The PDK used here is IHP SG13G2 with a modified .lib file: the timing, capacitance and power values were changed, while the .lef, .gds and wire RC files are unchanged. All results below are for the modified .lib, and differ from what the original PDK gives.

$ cat config.mk
export PLATFORM = ihp-sg13g2
export DESIGN_NAME = cdc_hs_rx
export DESIGN_NICKNAME = d
export VERILOG_FILES = /design/src/rtl/cdc_hs_rx.sv
export SDC_FILE = /design/constraint.sdc
export NUM_CORES = 1
export LEC_CHECK = 0
export BUFFER_PORTS_ARGS = -buffer_cell sg13g2_buf_2
export CAP_MARGIN = 25
export CORE_UTILIZATION = 36
export CTS_BUF_LIST = sg13g2_buf_4
export DETAILED_ROUTE_END_ITERATION = 8
export GPL_ROUTABILITY_DRIVEN = 0
export LIB_FILES = /design/modified/sg13g2_stdcell_typ_1p20V_25C.lib
export PLACE_DENSITY_LB_ADDON = 0.08
export SKIP_CTS_REPAIR_TIMING = 1
export SLEW_MARGIN = 20
export SYNTH_ARGS = -nofsm -noshare
export SYNTH_HDL_FRONTEND = slang
export SYNTH_SLANG_ARGS = --single-unit
$ cat constraint.sdc
create_clock -name clk_d -period 1.2 [get_ports clk_d]
set_input_delay 0.12 -clock clk_d [delete_from_list [all_inputs] [get_ports clk_d]]
set_output_delay 0.12 -clock clk_d [all_outputs]
set_load 0.02 [all_outputs]
$ cat src/rtl/cdc_hs_rx.sv
// Destination-side receive stage of a 4-phase req/ack crossing: captures the
// quasi-static source bus on a synchronised request and returns an ack level.
//
// state | meaning
// IDLE  | waiting for req_d; dout holds the last captured word
// VALID | dout_vld high, waiting for consumer dout_rdy
// ACK   | ack_d high, waiting for req_d to drop; timeout counter running
module cdc_hs_rx #(
  parameter int DATA_WIDTH = 32,
  parameter int CNT_WIDTH  = 16,
  parameter int TMO_CYCLES = 1024
) (
  input  logic                  clk_d,
  input  logic                  rstn_d,
  input  logic                  req_d,
  input  logic [DATA_WIDTH-1:0] data_s,
  output logic                  ack_d,
  output logic [DATA_WIDTH-1:0] dout,
  output logic                  dout_vld,
  input  logic                  dout_rdy,
  output logic                  busy,
  output logic [CNT_WIDTH-1:0]  xfer_cnt,
  output logic                  err
);

  localparam int TW = (TMO_CYCLES > 1) ? $clog2(TMO_CYCLES) : 1;
  localparam logic [TW-1:0] TMO_LAST = TW'(TMO_CYCLES - 1);

  typedef enum logic [1:0] {
    IDLE  = 2'd0,
    VALID = 2'd1,
    ACK   = 2'd2
  } state_t;

  state_t                r_state;
  logic                  r_ack;
  logic [DATA_WIDTH-1:0] r_dout;
  logic                  r_vld;
  logic                  r_busy;
  logic [CNT_WIDTH-1:0]  r_cnt;
  logic                  r_err;
  logic [TW-1:0]         r_tmo;

  always_ff @(posedge clk_d or negedge rstn_d) begin
    if (!rstn_d) begin
      r_state <= IDLE;
      r_ack   <= 1'b0;
      r_dout  <= '0;
      r_vld   <= 1'b0;
      r_busy  <= 1'b0;
      r_cnt   <= '0;
      r_err   <= 1'b0;
      r_tmo   <= '0;
    end else begin
      case (r_state)
        IDLE: begin
          if (req_d) begin
            r_dout  <= data_s;
            r_vld   <= 1'b1;
            r_busy  <= 1'b1;
            r_state <= VALID;
          end
        end
        VALID: begin
          // Early req drop is flagged but the captured word is still delivered.
          if (!req_d) r_err <= 1'b1;
          if (r_vld && dout_rdy) begin
            r_vld   <= 1'b0;
            r_ack   <= 1'b1;
            r_cnt   <= r_cnt + CNT_WIDTH'(1);
            r_tmo   <= '0;
            r_state <= ACK;
          end
        end
        ACK: begin
          if (!req_d) begin
            r_ack   <= 1'b0;
            r_busy  <= 1'b0;
            r_state <= IDLE;
          end else if (r_tmo == TMO_LAST) begin
            // Saturate and stay in ACK; recovery is left to the source or reset.
            r_err <= 1'b1;
          end else begin
            r_tmo <= r_tmo + TW'(1);
          end
        end
        default: begin
          r_state <= IDLE;
          r_ack   <= 1'b0;
          r_vld   <= 1'b0;
          r_busy  <= 1'b0;
        end
      endcase
    end
  end

  assign ack_d    = r_ack;
  assign dout     = r_dout;
  assign dout_vld = r_vld;
  assign busy     = r_busy;
  assign xfer_cnt = r_cnt;
  assign err      = r_err;

endmodule

$ cat ihp-sg13g2_excerpts/config.mk
# Some lines of ihp-sg13g2/config.mk
# The design's config.mk overrides what is set with ?=.
export DONT_USE_CELLS += \
sg13g2_lgcp_1 \
sg13g2_sighold \
sg13g2_slgcp_1 \
sg13g2_dfrbp_2
export CORE_MARGIN ?= 17.5
export PLACE_DENSITY ?= 0.65
export MIN_ROUTING_LAYER    ?= Metal2
export MAX_ROUTING_LAYER    ?= Metal5
$ cat ihp-sg13g2_excerpts/tech.lef
# Some lines of ihp-sg13g2/lef/sg13g2_tech.lef
LAYER Metal2
  TYPE ROUTING ;
  DIRECTION VERTICAL ;
  PITCH 0.48 ;
  WIDTH 0.20 ;
END Metal2
LAYER Metal3
  TYPE ROUTING ;
  DIRECTION HORIZONTAL ;
  PITCH 0.42 ;
  WIDTH 0.20 ;
END Metal3
LAYER Metal4
  TYPE ROUTING ;
  DIRECTION VERTICAL ;
  PITCH 0.48 ;
  WIDTH 0.20 ;
END Metal4
LAYER Metal5
  TYPE ROUTING ;
  DIRECTION HORIZONTAL ;
  PITCH 0.42 ;
  WIDTH 0.20 ;
END Metal5
# Some lines of ihp-sg13g2/lef/sg13g2_stdcell.lef
SITE CoreSite
  CLASS CORE ;
  SIZE 0.48 BY 3.78 ;
END CoreSite
$ cat ihp-sg13g2_excerpts/setRC.tcl
# Some lines of ihp-sg13g2/setRC.tcl
# Resistance in kohm and capacitance in pF, per um of wire. Final timing uses extracted values instead.
set_layer_rc -layer Metal2 -resistance 2.53519E-03 -capacitance 1.69121E-04
set_layer_rc -layer Metal3 -resistance 1.54329E-03 -capacitance 1.82832E-04
set_layer_rc -layer Metal4 -resistance 6.31424E-04 -capacitance 1.66454E-04
set_layer_rc -layer Metal5 -resistance 6.84051E-04 -capacitance 8.57431E-05
set_wire_rc -signal -resistance 2.07259E-03 -capacitance 1.73072E-04
set_wire_rc -clock -resistance 2.48603E-03 -capacitance 1.44812E-04
$ cat ihp-sg13g2_excerpts/modified/cells.lib
/* Modified .lib (not the original IHP SG13G2 values) */
/* An excerpt, not the whole library; the values are the modified ones that the flow read. Cells:
   for some kinds of gate, the type with the most instances after synthesis (run 1). It also covers
   part of the worst setup path after layout (run 1). Some of that path's arcs have their delay
   table, with only the index points near the path's slews and loads. Where several tables fit an
   arc's edges, the slowest sets its delay; tables that set no delay on this path are left out. The
   other tables are samples, cut to their first index points. Everything else is left out. */
/* /design/modified/sg13g2_stdcell_typ_1p20V_25C.lib (modified) */
library (sg13g2_stdcell_typ_1p20V_25C) {
  delay_model : table_lookup;
  capacitive_load_unit (1,pf);
  leakage_power_unit : "1pW";
  time_unit : "1ns";
  voltage_unit : "1V";
  nom_voltage : 1.2;
  power_lut_template (POWER_7x7ds1) {
    variable_1 : input_transition_time;
    variable_2 : total_output_net_capacitance;
  }
  lu_table_template (TIMING_DELAY_7x7ds1) {
    variable_1 : input_net_transition;
    variable_2 : total_output_net_capacitance;
  }
  power_lut_template (passive_POWER_7x1ds1) {
    variable_1 : input_transition_time;
  }
  cell (sg13g2_a21oi_1) {
    area : 9.072;
    cell_leakage_power : 91.5816;
    pin (Y) {
      direction : "output";
      function : "!((A1*A2)+B1)";
      timing () {
        related_pin : "A1";
        timing_sense : negative_unate;
        timing_type : combinational;
        cell_rise (TIMING_DELAY_7x7ds1) {
          index_1 ("0.0186, 0.0966");
          index_2 ("0.001, 0.0234");
          values ( \
            "0.0370591, 0.141175", \
            "0.0573918, 0.166818" \
          );
        }
      }
    }
    pin (A1) {
      direction : "input";
      capacitance : 0.00210974;
      rise_capacitance : 0.00209014;
      fall_capacitance : 0.00212934;
    }
    pin (A2) {
      direction : "input";
      capacitance : 0.00213464;
      rise_capacitance : 0.00216707;
      fall_capacitance : 0.00210221;
    }
    pin (B1) {
      direction : "input";
      capacitance : 0.0020148;
      rise_capacitance : 0.00206416;
      fall_capacitance : 0.00196545;
    }
  }
  cell (sg13g2_and4_1) {
    area : 14.5152;
    cell_leakage_power : 130.642;
    pin (X) {
      direction : "output";
      function : "(A*B*C*D)";
      timing () {
        related_pin : "B";
        timing_sense : positive_unate;
        timing_type : combinational;
        cell_rise (TIMING_DELAY_7x7ds1) {
          index_1 ("0.0186, 0.0966, 0.174");
          index_2 ("0.001, 0.0234");
          values ( \
            "0.0969631, 0.160206", \
            "0.119355, 0.182814", \
            "0.137226, 0.201795" \
          );
        }
      }
    }
    pin (A) {
      direction : "input";
      capacitance : 0.00199061;
      rise_capacitance : 0.00197938;
      fall_capacitance : 0.00200184;
    }
    pin (B) {
      direction : "input";
      capacitance : 0.00209646;
      rise_capacitance : 0.00212542;
      fall_capacitance : 0.0020675;
    }
    pin (C) {
      direction : "input";
      capacitance : 0.0020926;
      rise_capacitance : 0.00212937;
      fall_capacitance : 0.00205582;
    }
    pin (D) {
      direction : "input";
      capacitance : 0.00209929;
      rise_capacitance : 0.00214399;
      fall_capacitance : 0.00205457;
    }
  }
  cell (sg13g2_buf_1) {
    area : 7.2576;
    pin (X) {
      direction : "output";
      function : "A";
      timing () {
        related_pin : "A";
        timing_sense : positive_unate;
        timing_type : combinational;
        cell_fall (TIMING_DELAY_7x7ds1) {
          index_1 ("0.0186, 0.0966, 0.174");
          index_2 ("0.001, 0.0234");
          values ( \
            "0.0706157, 0.144574", \
            "0.114545, 0.190462", \
            "0.141264, 0.219042" \
          );
        }
      }
    }
    pin (A) {
      direction : "input";
      capacitance : 0.00196915;
      rise_capacitance : 0.00199468;
      fall_capacitance : 0.00194362;
    }
  }
  cell (sg13g2_buf_2) {
    area : 9.072;
    cell_leakage_power : 150.682;
    pin (X) {
      direction : "output";
      function : "A";
    }
    pin (A) {
      direction : "input";
      capacitance : 0.00227876;
      rise_capacitance : 0.00231681;
      fall_capacitance : 0.0022407;
    }
  }
  cell (sg13g2_dfrbpq_1) {
    area : 48.9888;
    cell_leakage_power : 382.887;
    pin (Q) {
      direction : "output";
      function : "IQ";
      timing () {
        related_pin : "CLK";
        timing_sense : non_unate;
        timing_type : rising_edge;
        cell_rise (TIMING_DELAY_7x7ds1) {
          index_1 ("0.0186, 0.0966");
          index_2 ("0.001, 0.0234");
          values ( \
            "0.143807, 0.203832", \
            "0.178372, 0.238926" \
          );
        }
      }
    }
    pin (CLK) {
      direction : "input";
      capacitance : 0.00229883;
      rise_capacitance : 0.00246456;
      fall_capacitance : 0.00210549;
      internal_power () {
        rise_power (passive_POWER_7x1ds1) {
          index_1 ("0.0186, 0.0966");
          values ( \
            "0.013698, 0.013219" \
          );
        }
      }
    }
    pin (D) {
      direction : "input";
      capacitance : 0.00117828;
      rise_capacitance : 0.00116991;
      fall_capacitance : 0.00118667;
    }
    pin (RESET_B) {
      direction : "input";
      capacitance : 0.00422193;
      rise_capacitance : 0.00423017;
      fall_capacitance : 0.00421506;
    }
    ff (IQ,IQN) {
      clear : "RESET_B'";
      clocked_on : "CLK";
      next_state : "D";
    }
  }
  cell (sg13g2_inv_1) {
    area : 5.4432;
    cell_leakage_power : 59.853;
    pin (Y) {
      direction : "output";
      function : "!(A)";
      timing () {
        related_pin : "A";
        timing_sense : negative_unate;
        timing_type : combinational;
        cell_rise (TIMING_DELAY_7x7ds1) {
          index_1 ("0.0186, 0.0966, 0.174");
          index_2 ("0.001, 0.0234, 0.039");
          values ( \
            "0.0176856, 0.0730113, 0.110198", \
            "0.0342567, 0.109546, 0.148214", \
            "0.042535, 0.138486, 0.181664" \
          );
        }
      }
    }
    pin (A) {
      direction : "input";
      capacitance : 0.00243733;
      rise_capacitance : 0.00248132;
      fall_capacitance : 0.00239335;
    }
  }
  cell (sg13g2_mux2_1) {
    area : 18.144;
    cell_leakage_power : 192.144;
    pin (X) {
      direction : "output";
      function : "(!S*A0)+(S*A1)";
      timing () {
        related_pin : "A0";
        timing_sense : positive_unate;
        timing_type : combinational;
        cell_rise (TIMING_DELAY_7x7ds1) {
          index_1 ("0.0186, 0.0966");
          index_2 ("0.001, 0.0234, 0.039");
          values ( \
            "0.0606548, 0.114873, 0.148953", \
            "0.08792, 0.142394, 0.176548" \
          );
        }
      }
      internal_power () {
        related_pin : "S";
        rise_power (POWER_7x7ds1) {
          index_1 ("0.0186, 0.0966");
          index_2 ("0.001, 0.0234, 0.039");
          values ( \
            "0.0147951, 0.0154155, 0.0154603", \
            "0.0146463, 0.0152352, 0.0153304" \
          );
        }
      }
    }
    pin (A0) {
      direction : "input";
      capacitance : 0.00197419;
      rise_capacitance : 0.00200434;
      fall_capacitance : 0.00194404;
    }
    pin (A1) {
      direction : "input";
      capacitance : 0.00204807;
      rise_capacitance : 0.0020781;
      fall_capacitance : 0.00201805;
    }
    pin (S) {
      direction : "input";
      capacitance : 0.00358572;
      rise_capacitance : 0.00361858;
      fall_capacitance : 0.00355286;
    }
  }
  cell (sg13g2_nand2b_1) {
    area : 9.072;
    cell_leakage_power : 63.0228;
    pin (Y) {
      direction : "output";
      function : "!(!A_N*B)";
    }
    pin (A_N) {
      direction : "input";
      capacitance : 0.00181617;
      rise_capacitance : 0.0018404;
      fall_capacitance : 0.00179193;
    }
    pin (B) {
      direction : "input";
      capacitance : 0.00245055;
      rise_capacitance : 0.00254641;
      fall_capacitance : 0.0023547;
    }
  }
  cell (sg13g2_nand4_1) {
    area : 10.8864;
    pin (Y) {
      direction : "output";
      function : "!(A*B*C*D)";
      timing () {
        related_pin : "D";
        timing_sense : negative_unate;
        timing_type : combinational;
        cell_fall (TIMING_DELAY_7x7ds1) {
          index_1 ("0.0186, 0.0966");
          index_2 ("0.001, 0.0234");
          values ( \
            "0.0920815, 0.289588", \
            "0.120761, 0.321883" \
          );
        }
      }
    }
    pin (A) {
      direction : "input";
      capacitance : 0.00232553;
      rise_capacitance : 0.002351;
      fall_capacitance : 0.00230006;
    }
    pin (B) {
      direction : "input";
      capacitance : 0.00243838;
      rise_capacitance : 0.00251665;
      fall_capacitance : 0.00236009;
    }
    pin (C) {
      direction : "input";
      capacitance : 0.00245355;
      rise_capacitance : 0.00254212;
      fall_capacitance : 0.00236497;
    }
    pin (D) {
      direction : "input";
      capacitance : 0.00242947;
      rise_capacitance : 0.00252823;
      fall_capacitance : 0.00233071;
    }
  }
  cell (sg13g2_nor2_1) {
    area : 7.2576;
    cell_leakage_power : 42.291;
    pin (Y) {
      direction : "output";
      function : "!(A+B)";
    }
    pin (A) {
      direction : "input";
      capacitance : 0.00237173;
      rise_capacitance : 0.0023495;
      fall_capacitance : 0.00239396;
    }
    pin (B) {
      direction : "input";
      capacitance : 0.00227687;
      rise_capacitance : 0.00233436;
      fall_capacitance : 0.00221937;
    }
  }
  cell (sg13g2_nor4_2) {
    area : 21.7728;
    pin (Y) {
      direction : "output";
      function : "!(A+B+C+D)";
      timing () {
        related_pin : "C";
        timing_sense : negative_unate;
        timing_type : combinational;
        cell_rise (TIMING_DELAY_7x7ds1) {
          index_1 ("0.0186, 0.0966");
          index_2 ("0.001, 0.0468, 0.078");
          values ( \
            "0.109788, 0.439807, 0.661138", \
            "0.138198, 0.471155, 0.693155" \
          );
        }
      }
    }
    pin (A) {
      direction : "input";
      capacitance : 0.00449193;
      rise_capacitance : 0.00444003;
      fall_capacitance : 0.00454381;
    }
    pin (B) {
      direction : "input";
      capacitance : 0.00445938;
      rise_capacitance : 0.00444585;
      fall_capacitance : 0.00447291;
    }
    pin (C) {
      direction : "input";
      capacitance : 0.00442421;
      rise_capacitance : 0.00444612;
      fall_capacitance : 0.0044023;
    }
    pin (D) {
      direction : "input";
      capacitance : 0.0043165;
      rise_capacitance : 0.00446057;
      fall_capacitance : 0.00417242;
    }
  }
  cell (sg13g2_o21ai_1) {
    area : 9.072;
    cell_leakage_power : 68.3856;
    pin (Y) {
      direction : "output";
      function : "!((A1+A2)*B1)";
      timing () {
        related_pin : "A1";
        timing_sense : negative_unate;
        timing_type : combinational;
        cell_rise (TIMING_DELAY_7x7ds1) {
          index_1 ("0.0186, 0.0966, 0.174");
          index_2 ("0.001, 0.0234");
          values ( \
            "0.0541416, 0.181138", \
            "0.0772321, 0.207386", \
            "0.092246, 0.22985" \
          );
        }
      }
    }
    pin (A1) {
      direction : "input";
      capacitance : 0.00364127;
      rise_capacitance : 0.00374131;
      fall_capacitance : 0.00354123;
    }
    pin (A2) {
      direction : "input";
      capacitance : 0.00360785;
      rise_capacitance : 0.00380974;
      fall_capacitance : 0.00340595;
    }
    pin (B1) {
      direction : "input";
      capacitance : 0.0034664;
      rise_capacitance : 0.00356359;
      fall_capacitance : 0.00336921;
    }
  }
  cell (sg13g2_or3_1) {
    area : 12.7008;
    cell_leakage_power : 102.415;
    pin (X) {
      direction : "output";
      function : "(A+B+C)";
      timing () {
        related_pin : "A";
        timing_sense : positive_unate;
        timing_type : combinational;
        cell_rise (TIMING_DELAY_7x7ds1) {
          index_1 ("0.0186, 0.0966");
          index_2 ("0.001, 0.0234, 0.039");
          values ( \
            "0.0781132, 0.159958, 0.212847", \
            "0.127585, 0.209907, 0.262748" \
          );
        }
      }
    }
    pin (A) {
      direction : "input";
      capacitance : 0.00207538;
      rise_capacitance : 0.00208385;
      fall_capacitance : 0.00206693;
    }
    pin (B) {
      direction : "input";
      capacitance : 0.0020221;
      rise_capacitance : 0.0020515;
      fall_capacitance : 0.0019927;
    }
    pin (C) {
      direction : "input";
      capacitance : 0.00192246;
      rise_capacitance : 0.00199951;
      fall_capacitance : 0.00184542;
    }
  }
  cell (sg13g2_xnor2_1) {
    area : 14.5152;
    cell_leakage_power : 161.657;
    pin (Y) {
      direction : "output";
      function : "!(A^B)";
      internal_power () {
        related_pin : "B";
        rise_power (POWER_7x7ds1) {
          index_1 ("0.0186, 0.0966");
          index_2 ("0.001, 0.0234, 0.039");
          values ( \
            "0.0132047, 0.0131499, 0.0128503", \
            "0.012645, 0.0129067, 0.0128431" \
          );
        }
      }
    }
    pin (A) {
      direction : "input";
      capacitance : 0.00404769;
      rise_capacitance : 0.00407159;
      fall_capacitance : 0.00402379;
    }
    pin (B) {
      direction : "input";
      capacitance : 0.00366358;
      rise_capacitance : 0.00367892;
      fall_capacitance : 0.00364825;
    }
  }
  cell (sg13g2_xor2_1) {
    area : 14.5152;
    pin (X) {
      direction : "output";
      function : "(A^B)";
      timing () {
        related_pin : "B";
        timing_sense : positive_unate;
        timing_type : combinational;
        when : "!A";
        cell_rise (TIMING_DELAY_7x7ds1) {
          index_1 ("0.0186, 0.0966, 0.174, 0.3294");
          index_2 ("0.001, 0.0234, 0.039");
          values ( \
            "0.0950707, 0.258251, 0.371116", \
            "0.134844, 0.300782, 0.414603", \
            "0.161884, 0.327919, 0.441726", \
            "0.201808, 0.36825, 0.482329" \
          );
        }
      }
    }
    pin (A) {
      direction : "input";
      capacitance : 0.00413659;
      rise_capacitance : 0.00418583;
      fall_capacitance : 0.00408735;
    }
    pin (B) {
      direction : "input";
      capacitance : 0.00369764;
      rise_capacitance : 0.00375607;
      fall_capacitance : 0.0036392;
    }
  }
}
The following results are with the modified .lib, not the original.
Word level (Yosys, flattened, before mapping)

Cells that the tools add are included.

Flip-flop bits (word level): 64
Input port bits: 36
Word-level logic and storage cells: 53

Add/subtract/negate cells: 2
Eq/ne operators: 10
Multiplexer cells: 19
Bitwise logic cells: 3
Reductions and logical operators: 11

Operators with widths:

| operator                                                               | number |
|---|---|
| 10-bit 2-to-1 mux                                                      | 3 |
| 10-bit case mux with 2 select lines                                    | 1 |
| 16-bit by 1-bit adder with 16-bit output (second input constant)       | 1 |
| 2-bit != test (second input constant)                                  | 7 |
| 3-bit AND reduction                                                    | 4 |
| 10-bit by 1-bit adder with 10-bit output (second input constant)       | 1 |
| 10-bit equality test (second input constant)                           | 1 |
| 1-bit case mux with 3 select lines                                     | 3 |
| 4-bit AND reduction                                                    | 2 |
| 1-bit 2-to-1 mux                                                       | 7 |
| 2-bit 2-to-1 mux                                                       | 3 |
| 2-bit case mux with 3 select lines                                     | 1 |
| 2-bit AND reduction                                                    | 2 |
| 1-bit NOT                                                              | 3 |
| 2-bit by 1-bit equality test with 1-bit output (second input constant) | 1 |
| 2-bit equality test (second input constant)                            | 1 |
| 2-bit logical NOT                                                      | 1 |
| 1-bit case mux with 2 select lines                                     | 1 |
| 2-bit nonzero test                                                     | 1 |
| 1-bit logical AND                                                      | 1 |

Depth between registers and ports, before layout

Gate-level depths: netlist (run 1).

Word-level depth: 4
Depth in mapped cells: 6
Gate-level depth less buffers: 4

Worst setup path after synthesis (run 1)

OpenSTA, ideal clock, no wires.

Path type: reg2reg
Start: register r_cnt[0], in the netlist xfer_cnt[0]
End: register r_cnt[14], in the netlist xfer_cnt[14]
Library setup time: 0.118 ns
Data arrival time: 0.931 ns
Slack: 0.152 ns
Cell stages (with the launch flop): 6
Buffers on the path: 1
Clock period less this slack: 1.048 ns
Cells stage by stage: dfrbpq_1 and4_1 nand4_1 buf_4 nor4_2 xor2_1

Word-level cells in the longest chain between the ends: 1

Ends and longest elaborated chain:

| what                                     | line | text |
|---|---|---|
| start, declared                          | 40   | `logic [CNT_WIDTH-1:0] r_cnt;` |
| start signal, assigned                   | 70   | `r_cnt <= r_cnt + CNT_WIDTH'(1);` |
| 16-bit by 1-bit adder with 16-bit output | 70   |  |

Every way passes these cells.
A chain may end at the register's enable or synchronous reset.

Worst setup path after layout (run 1)

Start: register r_cnt[3], in the netlist xfer_cnt[3]
End: register r_cnt[15], in the netlist xfer_cnt[15]

The elaborated chain is that of the path after synthesis.

The excerpt's cells in the synthesized netlist (run 1)

Cells by type:

| cell                          | number | area (um2) |
|---|---|---|
| dfrbpq_1                      | 64     | 3135.3 |
| mux2_1                        | 33     | 598.8 |
| nor2_1                        | 14     | 101.6 |
| xnor2_1                       | 9      | 130.6 |
| a21oi_1                       | 9      | 81.6 |
| nand2b_1                      | 8      | 72.6 |
| xor2_1                        | 7      | 101.6 |
| nand4_1                       | 7      | 76.2 |
| inv_1                         | 7      | 38.1 |
| o21ai_1                       | 6      | 54.4 |
| buf_2                         | 4      | 36.3 |
| and4_1                        | 3      | 43.5 |
| buf_1                         | 2      | 14.5 |
| nor4_2                        | 1      | 21.8 |
| or3_1                         | 1      | 12.7 |
| types not in the excerpt (14) | 41     | 435.5 |
| total                         | 216    | 4955.1 |

Cell delays on the worst setup path of the routed design (run 1)

With extracted wires. A load is pins plus wire; the timer also models wire resistance, so a delay can differ from the table's value at that load.

Path type: reg2reg
Launch clock arrival: 0.3716 ns

Arcs:

| cell     | arc      | transitions  | wire delay to the input (ns) | slew at the input (ns) | fanout | load (pF) | arc delay (ns) | arrival at the output (ns) |
|---|---|---|---|---|---|---|---|---|
| dfrbpq_1 | CLK to Q | rise to rise | 0.0000                       | 0.0490                 | 3      | 0.0148    | 0.1945         | 0.5661 |
| and4_1   | B to X   | rise to rise | 0.0001                       | 0.0632                 | 2      | 0.0073    | 0.1274         | 0.6936 |
| nand4_1  | D to Y   | rise to fall | 0.0001                       | 0.0406                 | 3      | 0.0106    | 0.1847         | 0.8784 |
| buf_1    | A to X   | fall to fall | 0.0001                       | 0.1663                 | 1      | 0.0072    | 0.1601         | 1.0386 |
| nor4_2   | C to Y   | fall to rise | 0.0001                       | 0.0481                 | 1      | 0.0054    | 0.1526         | 1.1914 |
| xor2_1   | B to X   | rise to rise | 0.0000                       | 0.1442                 | 1      | 0.0036    | 0.1707         | 1.3621 |

Data arrival time: 1.3622 ns
Data required time: 1.4600 ns
Slack: 0.0978 ns

The following results are with the modified .lib, not the original.
==> run summary, run 1 <==
Outcome: finished with violations
Failing checks: fanout limit
Clock sinks: 64
CTS tree: done
Place WS: 0.02909 ns
Slew @ Worst Pin: 0.2903 ns
Clock Latency Late Sink: 0.38 ns
Tot GR Track Use: 5.730%
Clock Pin Slew Worst Setup and Hold Paths: 0.05 ns
Initial Util: 37.46%
Clock group share of total power: 14.3%
Reg2reg end: xfer_cnt[15]
Clock period minus final worst setup slack: 1.102 ns
Register bit count reported by yosys: 64
Flop2flop setup slack: 0.1 ns
Fin crit share: 91.85%
Die ar.: 23200 µm²
Vias per cell: 5.449
Hold Path End: r_state[1]
Hold path cells: 3
Hold Crit Start: req_d
Worst Skew: 0.005006 ns
Sequential fraction of the synthesis area: 63.27%
Seq pwr share: 56.8%
Final Non-Filler Cells: 385
Finish-stage setup viols: 0
WP data arrival: 1.36 ns
Reg2reg start: xfer_cnt[3]
# Taps: 0
Post-DP HPWL: 7.403 mm
Total congestion overflow: 0
Switching share of total power: 17.81%
IO Count: 88
Die Span Y: 152.3 µm
Netlist cell types: 29
Layout net count: 423
Clock buffer depth: 2
Crit-path cells: and4_1, nand4_1, buf_1, nor4_2, xor2_1
Crit Path Class: flip-flop to flip-flop
Wirelength per Cell: 25.94 µm
Static leakage: 446.1 nW
Layout cell share with drive strength beyond 1: 32.21%
Synth Cell Area: 4955 µm²
DRT Pass-1 Iters: 4
Htree depth: 4
Internal power: 7.277 mW
Initial antenna violation count: 0
Synthesized area per cell: 22.94 µm²
Max-fanout violation count: 1
Hold WS: 0.06424 ns
Largest cells by area after synthesis: dfrbpq_1 63%, mux2_1 12%, xnor2_1 2.6%
CP startpoint kind: flip-flop
Post-synthesis cell count: 216
Routed Antenna Nets: 0
Final wirelength: 9.988 mm
PwrDens: 1303 nW/µm²
Worst hold path type: input pin to flip-flop
Most frequent cells in the layout: 97 x buf_2, 62 x dfrbpq_1, 35 x dlygate4sd3_1, 33 x mux2_1, 28 x buf_1
Syn Nets: 252
Drt first-iter violations: 75
Max stage delay on crit path: 0.19 ns
DP Cell Count: 331
First-pass GRT wire length: 14.61 mm
Worst setup EP type: flip-flop
Headroom to the max-slew limit: 88.42%
Fmax: 907.3 MHz
Port bufs: 87
Via count: 2098
Final hold vios: 0
Synth warn: 1
Worst path required time: 1.46 ns
Setup_tns: 0 ns
Cell taking the most area after synthesis: dfrbpq_1
Total CTS buffers: 17
R2R depth: 5
Vias in the first global route: 2147
NetSw: 1.577 mW
ANT cells: 0
RSZ-0062 raised after global routing: true
Crit-path max FO: 3
Post-synth top area share: 63.27%
DIE WIDTH: 152.3 µm
Leading cell type in the layout, fill and taps excluded: buf_2
Layout area overhead: 37.17%
Std-Cell Rows: 30
Pin count of the biggest net entering global routing: 17
Slew Viols, Final: 0
Drt drc: 0
Core area: 13230 µm²
CP max stage cell: dfrbpq_1
Max-Cap Viols: 0
Clock Tree Root: buf_4
Combinational power share: 28.9%
IR drop worst, VDD: 13.83 mV
Final worst slack: 0.09780 ns
-- final cells by class --
cell class,count,area [µm²]
Fill cell,707,6430
Sequential cell,64,3139
Multi-Input combinational cell,137,1718
Timing Repair Buffer,160,1655
Clock buffer,17,246.8
Inverter,7,38.10
-- synthesized netlist by cell type (all sizes together) --
master and count:
nand4 7, and2 3, a21o 4, nor2 14, inv 7, nand2b 8, dfrbpq 64, a221oi 1
xnor2 9, nand3 7, or3 1, xor2 7, a21oi 9, buf 8, mux2 33, nand3b 3
and4 3, nor3 8, nand2 7, o21ai 6, nor4 3, nor2b 3, or2 1
-- worst max-delay path by stage --
| stage | from | to | slack, ns | cells past startpoint |
|---|---|---|---|---|
| after floorplan | xfer_cnt[0] | xfer_cnt[14] | 0.15 | 5 |
| after global placement | req_d | dout[16] | 0.03 | 5 |
| after detailed placement | r_state[0] | xfer_cnt[11] | 0.03 | 5 |
| after CTS | r_state[0] | xfer_cnt[11] | 0.02 | 5 |
| after global routing | r_state[0] | xfer_cnt[15] | -0.007 | 5 |
| final | xfer_cnt[3] | xfer_cnt[15] | 0.1 | 5 |
-- critical path: cells and delay by family (launching register included) --
family,cells,cell delay (ns)
XOR/XNOR,1,0.17
buffers and inverters,1,0.16
flip-flops,1,0.19
AND/OR/NAND/NOR,3,0.46
-- cells by family (layout without fill, tap and decap cells) --
| logic type | after synthesis | in the layout | share of synthesized area, % |
|---|---|---|---|
| XOR/XNOR | 16 | 16 | 4.687 |
| AND/OR/NAND/NOR | 68 | 68 | 13.33 |
| flip-flops | 64 | 64 | 63.27 |
| multiplexers | 33 | 33 | 12.08 |
| buffers and inverters | 15 | 184 | 2.563 |
| AO/OA/AOI/OAI | 20 | 20 | 4.064 |
-- sequential cells by signal, indices dropped and copies added, names as in the netlist --
| name | flops |
|---|---|
| busy | 1 |
| r_tmo | 10 |
| ack_d | 1 |
| dout_vld | 1 |
| r_state | 2 |
| dout | 32 |
| err | 1 |
| xfer_cnt | 16 |
-- per-layer routing --
metal   track usage [%]  wire (µm)
Metal5                0          0
Metal4                0         73
Metal3            9.976       4721
Metal2            13.30       5193
-- through the flow --
stage          util, %  area (µm²)  total power, mW
2_1_floorplan        -        4955            6.504
3_5_place_dp     44.84        5931            7.548
4_1_cts          46.71        6178            8.821
5_1_grt          51.39        6797            9.226
3_3_place_gp     44.84        5931            7.552
6_report         51.39        6797            8.855
-- power groups by stage --
stage / sequential, mW / combinational [mW] / clock (mW)
detailed placement: 5.09 / 2.46 / 0
finish: 5.03 / 2.56 / 1.27
CTS: 5.03 / 2.48 / 1.31
floorplan: 5.44 / 1.06 / 0
global placement: 5.08 / 2.48 / 0
global route: 5.10 / 2.73 / 1.40
(Power assumes the default switching activity.)
==> inputs of run 2 (changes only) <==
Settings changed: CORE_UTILIZATION 36 to 53.
The following results are with the modified .lib, not the original.
==> run 2 against run 1 <==
The run still ends with fanout limit unresolved. Power grew 1.0%. Count of clock-buffer cells in the layout unchanged. Sequential power up 0.8%. Hold slack worse by 0.041 ns. Cell count shrank 0.78%. Non-clock buffer count fell by 3. Register-to-register slack hardly changed. Core utilization rose by 24 points. Global-route usage is 1.7 points higher. Maximum frequency up 0.57%. Setup slack improved by 0.0063 ns. Via count up 1.7%.
==> run summary, run 2 (synthesized netlist as in run 1, its figures left out) <==
Outcome: finished with violations
Failing checks: fanout limit
Core area: 9072 µm²
Crit-path cells: nor2b_2, nand4_1, nor4_1, xor2_1
DIE WIDTH: 131.7 µm
Worst Skew: 0.007428 ns
CP delay by family, top: simple AND/OR/NAND/NOR gates
Static leakage: 183.4 nW
Max stage delay on crit path: 0.27 ns
CTS tree: done
Final worst slack: 0.1041 ns
Finish-stage setup viols: 0
Drt drc: 0
Clock buffer depth: 2
PwrDens: 1316 nW/µm²
Clock Tree Root: buf_4
CP max stage cell: nor4_1
Clock Latency Late Sink: 0.38 ns
Initial Util: 54.62%
Worst hold path type: input pin to flip-flop
Max-Cap Viols: 0
Initial antenna violation count: 0
Fillers: 349
Via count: 2134
Max-fanout violation count: 1
Routed Antenna Nets: 0
Leading cell type in the layout, fill and taps excluded: buf_2
Pin count of the biggest net entering global routing: 17
Headroom to the max-slew limit: 89.49%
Vias per cell: 5.586
CP startpoint kind: flip-flop
Most frequent cells in the layout: 92 x buf_2, 63 x dfrbpq_1, 35 x dlygate4sd3_1, 33 x mux2_1, 27 x buf_1
Layout cell share with drive strength beyond 1: 31.68%
Most used routing layer: Metal2
Slew Viols, Final: 0
ANT cells: 0
Final Non-Filler Cells: 382
Total congestion overflow: 0
GR Layer Usage Metal2: 18.72%
Vias in the first global route: 2116
Largest register FFs: 32
# Taps: 0
DRT Pass-1 Iters: 4
Wirelength per Cell: 26.76 µm
IO Count: 88
Total Power: 8.947 mW
WP data arrival: 1.35 ns
Port bufs: 87
Buf+Inv Stages, Crit Path: 0
Place WS: -0.03803 ns
Worst setup EP type: flip-flop
Reg area: 3137 µm²
Fmax: 912.5 MHz
Clock period minus final worst setup slack: 1.096 ns
Htree depth: 4
Layout area overhead: 37.24%
Multi-input gate area: 1715 µm²
GR Util Metal3: 11.81%
Global Route Metal4 Usage: 0.02720%
Post-Route Utilization: 74.96%
First-pass GRT wire length: 13.87 mm
Crit-path max FO: 5
Die ar.: 17340 µm²
Crit Path Class: flip-flop to flip-flop
Post-DP HPWL: 6.956 mm
Hold WS: 0.02338 ns
Final wirelength: 10.22 mm
Die Span Y: 131.7 µm
Slew @ Worst Pin: 0.2635 ns
Clock Pin Slew Worst Setup and Hold Paths: 0.06 ns
Final hold vios: 0
IR drop worst, VDD: 10.34 mV
Tot GR Track Use: 7.423%
Fin crit share: 91.33%
Worst path required time: 1.46 ns
Drt first-iter violations: 165
Total CTS buffers: 17
DP Cell Count: 326
Clock sinks: 64
Layout net count: 420
Std-Cell Rows: 25
run 2: cell types whose count changed in the layout (fill, tap and decap cells not counted):
cell,previous run,this run
buf_2,97,92
buf_8,0,2
buf_1,28,27
buf_4,17,18
dfrbpq_1,62,63
dfrbpq_2,2,1
nor3_1,6,5
nor3_2,2,3
nor4_1,0,1
nor4_2,3,2
run 2: worst register-to-register path: cells and delay by family (launching register included):
kind,cells,stage delay [ns]
xor gates and xnor gates,1,0.19
DFF,1,0.20
and+or+nand+nor,3,0.59
run 2: through the flow:
step	TNS [ns]	instance area (µm²)
global placement	-0.02964	5891
floorplan	0	4955
finish	0	6800
global route	-0.003830	6800
CTS	-0.05419	6138
detailed placement	-0.3916	5891
run 2: power breakdown:
part | switching, mW | internal, mW
combinational | 0.947 | 1.66
clock | 0.433 | 0.837
sequential | 0.266 | 4.80
total | 1.65 | 7.30
run 2: path summary, 6_finish.rpt:
kind	cells past startpoint	slack, ns	startpoint	endpoint
max	4	0.10	r_state[0]	xfer_cnt[15]
min	4	0.02	req_d	err
max reg2reg	4	0.10	r_state[0]	xfer_cnt[15]
min reg2reg	2	0.27	err	err
max in group asynchronous	4	0.22	rstn_d	dout[25]
min in group asynchronous	2	0.50	rstn_d	xfer_cnt[5]
run 2: layout make-up:
cell class	count	area share, %
sequential	64	46.13
multi-input combinational	137	25.21
timing repair buffer	157	24.47
clock buffer	17	3.629
inverter	7	0.5603
run 2: routing by layer:
metal   up-vias  wire length, µm
Metal1     1142                -
Metal3       14             4341
Metal4        0               95
Metal2      978             5785
Metal5        -                0
